[config.mk]
export PLATFORM = ihp-sg13g2
export DESIGN_NAME = operand_mux_reg
export DESIGN_NICKNAME = d
export VERILOG_FILES = /design/src/rtl/mips_pkg.sv /design/src/rtl/mux_sel_comb.sv /design/src/rtl/operand_mux_reg.sv
export SDC_FILE = /design/constraint.sdc
export NUM_CORES = 1
export LEC_CHECK = 0
export ABC_CLOCK_PERIOD_IN_PS = 2000
export BUFFER_PORTS_ARGS = -buffer_cell sg13g2_buf_2
export CAP_MARGIN = 40
export CORE_UTILIZATION = 25
export DETAILED_ROUTE_END_ITERATION = 10
export GPL_ROUTABILITY_DRIVEN = 0
export MAX_ROUTING_LAYER = Metal4
export SYNTH_ARGS = -nofsm -noshare
export SYNTH_HDL_FRONTEND = slang
export SYNTH_HIERARCHICAL = 1
export SYNTH_SLANG_ARGS = --single-unit
[constraint.sdc]
create_clock -name clk -period 2 [get_ports clk]
set_input_delay 0.2 -clock clk [delete_from_list [all_inputs] [get_ports clk]]
set_output_delay 0.2 -clock clk [all_outputs]
set_load 0.02 [all_outputs]
[src/rtl/mips_pkg.sv]
// Shared word type, error-counter width, output-stage state encoding and counter helper
// for the operand select muxes.
package mips_pkg;

  localparam int WORD_W    = 32;
  localparam int ERR_CNT_W = 8;

  typedef logic [WORD_W-1:0] word_t;

  typedef enum logic {
    ST_EMPTY = 1'b0,
    ST_FULL  = 1'b1
  } out_state_e;

  // Increment that sticks at all-ones instead of wrapping.
  function automatic logic [ERR_CNT_W-1:0] err_cnt_sat_inc(input logic [ERR_CNT_W-1:0] cnt);
    logic [ERR_CNT_W-1:0] nxt;
    if (cnt == {ERR_CNT_W{1'b1}}) begin
      nxt = cnt;
    end else begin
      nxt = cnt + ERR_CNT_W'(1);
    end
    return nxt;
  endfunction

endpackage

[src/rtl/mux_sel_comb.sv]
// Pure combinational NUM_IN:1 select with range check; an out-of-range select yields
// zero data and err=1, never an X from an out-of-bounds slice.
module mux_sel_comb
  import mips_pkg::*;
#(
  parameter int WIDTH  = WORD_W,
  parameter int NUM_IN = 4
) (
  input  logic [NUM_IN*WIDTH-1:0]   in_data,
  input  logic [$clog2(NUM_IN)-1:0] sel,
  output logic [WIDTH-1:0]          data,
  output logic                      err
);

  // Select the addressed input or flag the index as invalid.
  always_comb begin
    data = '0;
    err  = 1'b0;
    if (int'(sel) < NUM_IN) begin
      data = in_data[int'(sel)*WIDTH +: WIDTH];
      err  = 1'b0;
    end else begin
      data = '0;
      err  = 1'b1;
    end
  end

endmodule

[src/rtl/operand_mux_reg.sv]
// NUM_IN:1 operand select with a registered valid/ready output stage and saturating error count.
// Define MUX_SKID_EN to add a one-entry skid register so in_ready comes straight from a flop.
module operand_mux_reg
  import mips_pkg::*;
#(
  parameter int WIDTH  = WORD_W,
  parameter int NUM_IN = 4
) (
  input  logic                      clk,
  input  logic                      rst_n,
  input  logic [NUM_IN*WIDTH-1:0]   in_data,
  input  logic [$clog2(NUM_IN)-1:0] in_sel,
  input  logic                      in_valid,
  output logic                      in_ready,
  output logic [WIDTH-1:0]          out_data,
  output logic [$clog2(NUM_IN)-1:0] out_sel,
  output logic                      out_err,
  output logic                      out_valid,
  input  logic                      out_ready,
  output logic [ERR_CNT_W-1:0]      err_cnt
);

  localparam int SEL_W = $clog2(NUM_IN);

  out_state_e             state_r;
  out_state_e             state_nxt_s;
  logic [WIDTH-1:0]       data_r;
  logic [SEL_W-1:0]       sel_r;
  logic                   err_r;
  logic [ERR_CNT_W-1:0]   err_cnt_r;
  logic [WIDTH-1:0]       mux_data_s;
  logic                   mux_err_s;
  logic                   accept_s;
  logic                   load_in_s;

  mux_sel_comb #(
    .WIDTH  (WIDTH),
    .NUM_IN (NUM_IN)
  ) u_sel (
    .in_data (in_data),
    .sel     (in_sel),
    .data    (mux_data_s),
    .err     (mux_err_s)
  );

`ifdef MUX_SKID_EN
  logic             skid_valid_r;
  logic [WIDTH-1:0] skid_data_r;
  logic [SEL_W-1:0] skid_sel_r;
  logic             skid_err_r;
  logic             load_skid_s;
  logic             skid_fill_s;

  assign in_ready = !skid_valid_r;
`else
  assign in_ready = !out_valid || out_ready;
`endif

  assign accept_s  = in_valid && in_ready;
  assign out_valid = (state_r == ST_FULL);
  assign out_data  = data_r;
  assign out_sel   = sel_r;
  assign out_err   = err_r;
  assign err_cnt   = err_cnt_r;

  // Next state and load controls for the output register (and skid when present).
  always_comb begin
    state_nxt_s = state_r;
    load_in_s   = 1'b0;
`ifdef MUX_SKID_EN
    load_skid_s = 1'b0;
    skid_fill_s = 1'b0;
`endif
    case (state_r)
      ST_EMPTY: begin
        if (accept_s) begin
          state_nxt_s = ST_FULL;
          load_in_s   = 1'b1;
        end else begin
          state_nxt_s = ST_EMPTY;
        end
      end
      ST_FULL: begin
        if (out_ready) begin
`ifdef MUX_SKID_EN
          // A parked beat always goes out before anything new; input is blocked meanwhile.
          if (skid_valid_r) begin
            load_skid_s = 1'b1;
          end else if (accept_s) begin
            load_in_s = 1'b1;
          end else begin
            state_nxt_s = ST_EMPTY;
          end
`else
          if (accept_s) begin
            load_in_s = 1'b1;
          end else begin
            state_nxt_s = ST_EMPTY;
          end
`endif
        end else begin
`ifdef MUX_SKID_EN
          skid_fill_s = accept_s;
`else
          state_nxt_s = ST_FULL;
`endif
        end
      end
      default: begin
        state_nxt_s = ST_EMPTY;
      end
    endcase
  end

  // Output stage state and held result.
  always_ff @(posedge clk or negedge rst_n) begin
    if (!rst_n) begin
      state_r <= ST_EMPTY;
      data_r  <= '0;
      sel_r   <= '0;
      err_r   <= 1'b0;
    end else begin
      state_r <= state_nxt_s;
      if (load_in_s) begin
        data_r <= mux_data_s;
        sel_r  <= in_sel;
        err_r  <= mux_err_s;
      end
`ifdef MUX_SKID_EN
      else if (load_skid_s) begin
        data_r <= skid_data_r;
        sel_r  <= skid_sel_r;
        err_r  <= skid_err_r;
      end
`endif
    end
  end

`ifdef MUX_SKID_EN
  // Skid entry: catches the beat accepted while the output is stalled.
  always_ff @(posedge clk or negedge rst_n) begin
    if (!rst_n) begin
      skid_valid_r <= 1'b0;
      skid_data_r  <= '0;
      skid_sel_r   <= '0;
      skid_err_r   <= 1'b0;
    end else begin
      if (skid_fill_s) begin
        skid_valid_r <= 1'b1;
        skid_data_r  <= mux_data_s;
        skid_sel_r   <= in_sel;
        skid_err_r   <= mux_err_s;
      end else if (load_skid_s) begin
        skid_valid_r <= 1'b0;
      end
    end
  end
`endif

  // Saturating count of accepted out-of-range beats.
  always_ff @(posedge clk or negedge rst_n) begin
    if (!rst_n) begin
      err_cnt_r <= '0;
    end else if (accept_s && mux_err_s) begin
      err_cnt_r <= err_cnt_sat_inc(err_cnt_r);
    end
  end

endmodule

==> results of run 1 <==
[layout by cell type (no fill, tap or decap)]
cell / synthesis / routed
a21o_1: 1 / 1
a21oi_1: 2 / 2
and2_1: 2 / 2
and3_1: 1 / 1
buf_1: 1 / 20
buf_2: 1 / 181
buf_4: 3 / 9
dfrbpq_1: 44 / 44
inv_1: 2 / 6
inv_2: 1 / 1
mux2_1: 40 / 40
mux2_2: 1 / 1
mux4_1: 32 / 32
nand2_1: 6 / 6
nand2_2: 1 / 1
nand2b_1: 2 / 2
nand3_1: 1 / 1
nand4_1: 3 / 3
nor2b_2: 1 / 1
nor3_1: 1 / 1
nor4_1: 1 / 1
nor4_2: 1 / 1
o21ai_1: 2 / 2
or2_2: 1 / 1
tielo: 1 / 1
[worst max-delay path, stage by stage (launching register included)]
cell      delay [ns]
dfrbpq_1        0.19
nor2b_2         0.15
inv_2           0.09
nand2_2         0.09
buf_2           0.16
buf_1           0.22
mux2_1          0.20
[through the flow]
| stage | instances | area (um^2) | utilization | setup WS, ns |
|---|---|---|---|---|
| 2_1_floorplan | 160 | 4741 | - | 1.022 |
| 3_3_place_gp | 348 | 6193 | 0.3315 | 0.7491 |
| 3_5_place_dp | 348 | 6193 | 0.3315 | 0.7176 |
| 4_1_cts | 361 | 6345 | 0.3396 | 0.7493 |
| 5_1_grt | 361 | 6345 | 0.3396 | 0.6657 |
| 6_report | 361 | 6345 | 0.3396 | 0.7869 |
[how the worst max path moves through the flow]
stage                        end  slack [ns]
detailed placement  out_data[19]        0.72
floorplan            out_data[0]        1.02
global route        out_data[14]        0.67
global placement     out_data[4]        0.75
finish              out_data[16]        0.79
CTS                 out_data[16]        0.75
[registers in the layout, summed over array words and instances, names as in the netlist]
name / flops
out_data: 32
err_cnt: 8
out_sel: 2
out_err: 1
out_valid: 1
[where the power goes]
group	switching [mW]	internal (mW)	total, mW
Combinational	0.285	0.343	0.628
Clock	0.188	0.171	0.360
Sequential	0.0770	1.40	1.48
[per-layer routing]
layer	part of all wire	vias to the layer above	wire, um
Metal5	0	-	0
Metal3	0.40	6	4834
Metal4	0.00074	0	9
Metal2	0.60	835	7366
Metal1	-	1101	-
[synth_stat cells (2+ instances only)]
library cell / number / area share
and2_1: 2 / 0.0038
nand4_1: 3 / 0.0069
buf_8: 4 / 0.020
inv_1: 2 / 0.0023
buf_16: 4 / 0.038
buf_4: 3 / 0.0092
mux2_1: 40 / 0.15
nand2b_1: 2 / 0.0038
nand2_1: 6 / 0.0092
mux4_1: 32 / 0.26
o21ai_1: 2 / 0.0038
a21oi_1: 2 / 0.0038
dfrbpq_1: 44 / 0.45
[area by class of cell]
class                   count  share of cell area
flip-flops and latches     44              0.3397
repair buffers            201              0.2817
clock buffers               9             0.02059
clock inverters             4            0.003432
multi-input cells          99              0.3506
tie cells                   1            0.001144
inverters                   3            0.002860
[cell families (layout without fill, tap and decap cells)]
| group | after synthesis | count (layout) | share of synthesized area |
|---|---|---|---|
| DFF | 44 | 44 | 0.4546 |
| buffers and inverters | 16 | 217 | 0.07463 |
| AOI/OAI and AO/OA | 5 | 5 | 0.01033 |
| other | 1 | 1 | 0.001531 |
| and+or+nand+nor | 21 | 21 | 0.04439 |
| muxes | 73 | 73 | 0.4145 |
==> out/qor.log, run 1 <==
INFO  clocking       cts.reportedPaths.clkPinSlew=0.04ns
INFO  status         outcome=completed
INFO  timing         finalCriticalPeriod=1.213ns
INFO  timing         clock.fmax=824.3MHz
INFO  power_and_ir_drop power.ir.vdd_worst=0.001692V
INFO  timing         worstMarginPinSlew=0.3342ns
INFO  layout         design.final.nets=493
INFO  yosys          netlist_instances=160
INFO  detailed_routing drt-initial-drc-count=98
INFO  layout         layout.area.seq=0.002156mm^2
INFO  detailed_routing avgRoutedWirePerCell=33.82um
INFO  placed_design  portBuffers=178
INFO  layout         areaGrowthSynthToFinish=33.83%
INFO  timing         setup_viol=0
INFO  layout         final_layout_size_suffix_gt1_frac=0.5429
INFO  timing         worst_hold_slack_after_final_layout=0.1723ns
INFO  yosys          synth.distinct_cells=27
INFO  worst_setup_path worst-endpoint-required=2.11ns
INFO  detailed_routing num_vias=1942
INFO  detailed_routing drt-total-wl=12.21mm
INFO  global_route   grt_ovf=0
INFO  clocking       post_cts_hold_buffer_count=0
INFO  yosys          number_of_nets_produced_by_synthesis=294
INFO  global_route   grt.metal2_usage=0.1408
INFO  timing         setup_skew_after_layout=0.002021ns
INFO  worst_hold_path hold-path-cell-count=2
INFO  layout         num-fill-cells=1211
INFO  worst_setup_path critPathLaunch=out_valid
INFO  floorplan      die_height=172.7um
INFO  detailed_routing first_pass_iters=4
INFO  timing         finalHoldViolCount=0
INFO  power_and_ir_drop power=2.469mW
INFO  global_route   global_route.usage.metal4=0.0001535
INFO  worst_setup_path start_kind=register
INFO  clocking       cts_resized=0
INFO  global_route   grt_start_max_net_pins=9
INFO  clocking       clk_root_buffer_cell=buf_4
INFO  worst_hold_path hold-path-endpoint=out_valid
INFO  power_and_ir_drop powerDensity=389.1mW/mm^2
INFO  timing         fin_tns_setup=0ns
INFO  clocking       tritoncts=done
INFO  clocking       clock_tree.htree_level_count=3
INFO  worst_setup_path cp.arrival=1.32ns
INFO  clocking       cts_sinks=44
INFO  worst_setup_path setup_slack_reg_to_reg=0.79ns
INFO  global_route   grt_first_pass_wirelength=16.99mm
INFO  worst_hold_path worst_hold_startpoint=in_valid
INFO  timing         rsz0062_at_grt=false
INFO  yosys          synth_top_flop_cell=dfrbpq_1
INFO  floorplan      rows=36
INFO  placed_design  place_hpwl=10.69mm
INFO  detailed_routing detail_route.vias_per_cell=5.380
INFO  clocking       cts_inserted_buffers=9
INFO  floorplan      start_util=0.2538
INFO  layout         multi_input_comb_area=0.002224mm^2
INFO  yosys          synth.avg_cell_area=29.63um^2
INFO  global_route   global_route.usage.total=0.07380
INFO  worst_setup_path crit_type=reg2reg
INFO  yosys          synth_sequential_area_ratio=0.4546
INFO  yosys          synth.yosys.warnings=4
INFO  layout         diodes_inserted=0
INFO  timing         fanout_violations=0
INFO  timing         final-max-slew-violation-count=0
INFO  worst_setup_path r2r-end=out_data[16]
INFO  worst_setup_path worst_setup_end_kind=register
INFO  global_route   initial_antenna_violation_count=0
INFO  worst_setup_path worst_r2r_path_depth=6
INFO  clocking       cts-root-to-sink-buffers=2
INFO  clocking       cts_setup_buffers=0
INFO  floorplan      pin_count=179
INFO  timing         worst_slew_margin_rel=0.8667
INFO  global_route   gr-max-usage-layer=Metal2
INFO  floorplan      die-area=0.02983mm^2
INFO  global_route   first_global_vias=2222
INFO  detailed_routing final_antenna_net_count=0
INFO  detailed_routing drcViolationCount=0
INFO  worst_setup_path critPathMaxFanout=8
INFO  yosys          ys_ff_latch=44
INFO  floorplan      die_w=172.7um
INFO  power_and_ir_drop p_leak=808.3nW
INFO  yosys          syn-cell-area=0.004741mm^2
INFO  floorplan      nWellTaps=0
INFO  clocking       insertion_delay=0.22ns
INFO  floorplan      core_area=0.01868mm^2
INFO  worst_hold_path hold_class=in2reg
INFO  worst_setup_path critical_r2r_launch=out_valid
INFO  global_route   use_metal3=0.07902
INFO  job            cap_viol_max_count=0
INFO  timing         final_min_period_over_clock_period=0.6066
(Power assumes the default switching activity.)
==> run 2, diff against run 1 <==
--- a/config.mk
+++ b/config.mk
@@ -5,7 +5,7 @@
 export SDC_FILE = /design/constraint.sdc
 export NUM_CORES = 1
 export LEC_CHECK = 0
-export ABC_CLOCK_PERIOD_IN_PS = 2000
+export ABC_CLOCK_PERIOD_IN_PS = 1050
 export BUFFER_PORTS_ARGS = -buffer_cell sg13g2_buf_2
 export CAP_MARGIN = 40
 export CORE_UTILIZATION = 25
==> constraint.sdc (replaced) <==
create_clock -name clk -period 1.05 [get_ports clk]
set_input_delay 0.105 -clock clk [delete_from_list [all_inputs] [get_ports clk]]
set_output_delay 0.105 -clock clk [all_outputs]
set_load 0.02 [all_outputs]
==> out/qor.log, run 2 (synthesized netlist as in run 1, its figures left out) <==
INFO  worst_hold_path hold_class=in2reg
INFO  clocking       clk_root_buffer_cell=buf_4
INFO  floorplan      start_util=0.2538
INFO  detailed_routing drcViolationCount=0
INFO  layout         diodes_inserted=0
INFO  detailed_routing detail_route.vias_per_cell=5.387
INFO  clocking       cts-root-to-sink-buffers=2
INFO  global_route   grt_start_max_net_pins=9
INFO  detailed_routing first_pass_iters=4
INFO  detailed_routing num_vias=1977
INFO  clocking       cts_sinks=44
INFO  clocking       cts_resized=0
INFO  clocking       insertion_delay=0.23ns
INFO  timing         setup_viol=0
INFO  layout         design.final.nets=499
INFO  global_route   global_route.usage.total=0.07633
INFO  timing         worstMarginPinSlew=0.2819ns
INFO  layout         mostFrequentLayoutCell=buf_2
INFO  layout         final_layout_size_suffix_gt1_frac=0.5695
INFO  clocking       tritoncts=done
INFO  clocking       cts_inserted_buffers=9
INFO  power_and_ir_drop p_leak=804.3nW
INFO  timing         final-max-slew-violation-count=0
INFO  floorplan      die_w=172.7um
INFO  worst_setup_path worst_path_max_delay_cell=dfrbpq_1
INFO  power_and_ir_drop power.ir.vdd_worst=0.01016V
INFO  timing         fin_tns_setup=0ns
INFO  layout         most-common-layout-cells=buf_2 (182), dfrbpq_1 (44), mux2_1 (40)
INFO  worst_setup_path cpLargestDelayFamily=buffers and inverters
INFO  worst_setup_path setup_slack_reg_to_reg=0.11ns
INFO  worst_setup_path r2r-end=out_data[4]
INFO  worst_hold_path hold-path-cell-count=2
INFO  worst_hold_path worst_hold_startpoint=in_valid
INFO  clocking       post_cts_hold_buffer_count=0
INFO  detailed_routing avgRoutedWirePerCell=33.42um
INFO  worst_hold_path hold-path-endpoint=out_valid
INFO  floorplan      die-area=0.02983mm^2
INFO  detailed_routing final_antenna_net_count=0
INFO  floorplan      pin_count=179
INFO  global_route   grt_ovf=0
INFO  clocking       cts.reportedPaths.clkPinSlew=0.05ns
INFO  status         outcome=completed
INFO  job            cap_viol_max_count=0
INFO  layout         finish.cell_count_without_fillers=367
INFO  detailed_routing drt-total-wl=12.27mm
INFO  placed_design  portBuffers=178
INFO  worst_setup_path worst_setup_end_kind=register
INFO  worst_setup_path critical_path_buf_inv_count=3
INFO  worst_setup_path cp.arrival=1.05ns
INFO  detailed_routing drt-initial-drc-count=82
INFO  global_route   first_global_vias=2367
INFO  placed_design  place_hpwl=10.61mm
INFO  worst_setup_path critPathMaxFanout=8
INFO  global_route   initial_antenna_violation_count=0
INFO  timing         final_min_period_over_clock_period=0.8922
INFO  layout         design_area=0.006541mm^2
INFO  floorplan      die_height=172.7um
INFO  power_and_ir_drop powerDensity=726.0mW/mm^2
INFO  timing         setup_skew_after_layout=0.005088ns
INFO  placed_design  place_inst=354
INFO  layout         largest_register_ffs=32
INFO  worst_setup_path cp_cell_sequence=nor2b_2 > inv_2 > nand2_2 > buf_4 > buf_1 > mux2_1
INFO  global_route   grt_first_pass_wirelength=17.66mm
INFO  worst_setup_path start_kind=register
INFO  timing         rsz0062_at_grt=false
INFO  worst_setup_path worst-endpoint-required=1.16ns
INFO  floorplan      nWellTaps=0
INFO  timing         clock.fmax=1067MHz
INFO  timing         worst_slew_margin_rel=0.8876
INFO  floorplan      rows=36
INFO  layout         areaGrowthSynthToFinish=37.96%
INFO  placed_design  place_area=0.006389mm^2
INFO  worst_setup_path max_stage_delay_on_crit_path=0.19ns
INFO  worst_setup_path critical_r2r_launch=out_valid
INFO  timing         finalHoldViolCount=0
INFO  timing         finalCriticalPeriod=0.9368ns
INFO  clocking       cts_setup_buffers=0
INFO  clocking       clock_tree.htree_level_count=3
INFO  worst_setup_path worst_r2r_path_depth=6
INFO  worst_setup_path crit_type=reg2reg
INFO  timing         fanout_violations=0
INFO  floorplan      core_area=0.01868mm^2
run 2: final cells by class:
cell class                      instances  area [um^2]
Tie cell                                1        7.258
Multi-Input combinational cell         99         2224
Clock buffer                            9        130.6
Clock inverter                          4        21.77
Sequential cell                        44         2156
Inverter                                3        18.14
Fill cell                            1198        12140
Timing Repair Buffer                  207         1983
run 2: power by group:
part	total [mW]	switching, mW	internal [mW]
sequential	2.83	0.154	2.67
combinational	1.22	0.538	0.684
clock	0.700	0.373	0.326
run 2: worst max-delay path by stage:
| stage | to | from | slack [ns] | cells past startpoint |
|---|---|---|---|---|
| 6_report | out_data[4] | out_valid | 0.11 | 6 |
| 5_1_grt | in_ready | out_valid | 0.03 | 4 |
| 4_1_cts | in_ready | out_valid | 0.10 | 4 |
| 3_5_place_dp | out_data[28] | in_sel[0] | 0.12 | 5 |
| 3_3_place_gp | out_data[4] | out_valid | 0.13 | 6 |
| 2_1_floorplan | out_data[0] | out_valid | 0.07 | 6 |
run 2: metal layers:
| metal | wire length [um] | share of wire | track usage |
|---|---|---|---|
| Metal2 | 7379 | 0.60 | 0.1440 |
| Metal3 | 4834 | 0.39 | 0.08260 |
| Metal4 | 52 | 0.0042 | 0.0006140 |
| Metal5 | 0 | 0 | - |
run 2: per-stage QoR:
stage                       util  hold slack (ns)  total power [mW]  setup WS, ns
after floorplan                -           0.2018             3.526       0.07232
after global placement    0.3420           0.3081             4.079        0.1295
after detailed placement  0.3420           0.3082             4.099        0.1152
after CTS                 0.3501          0.05199             4.818        0.1024
after global routing      0.3501          0.05500             5.005       0.03104
final                     0.3501          0.06527             4.749        0.1132
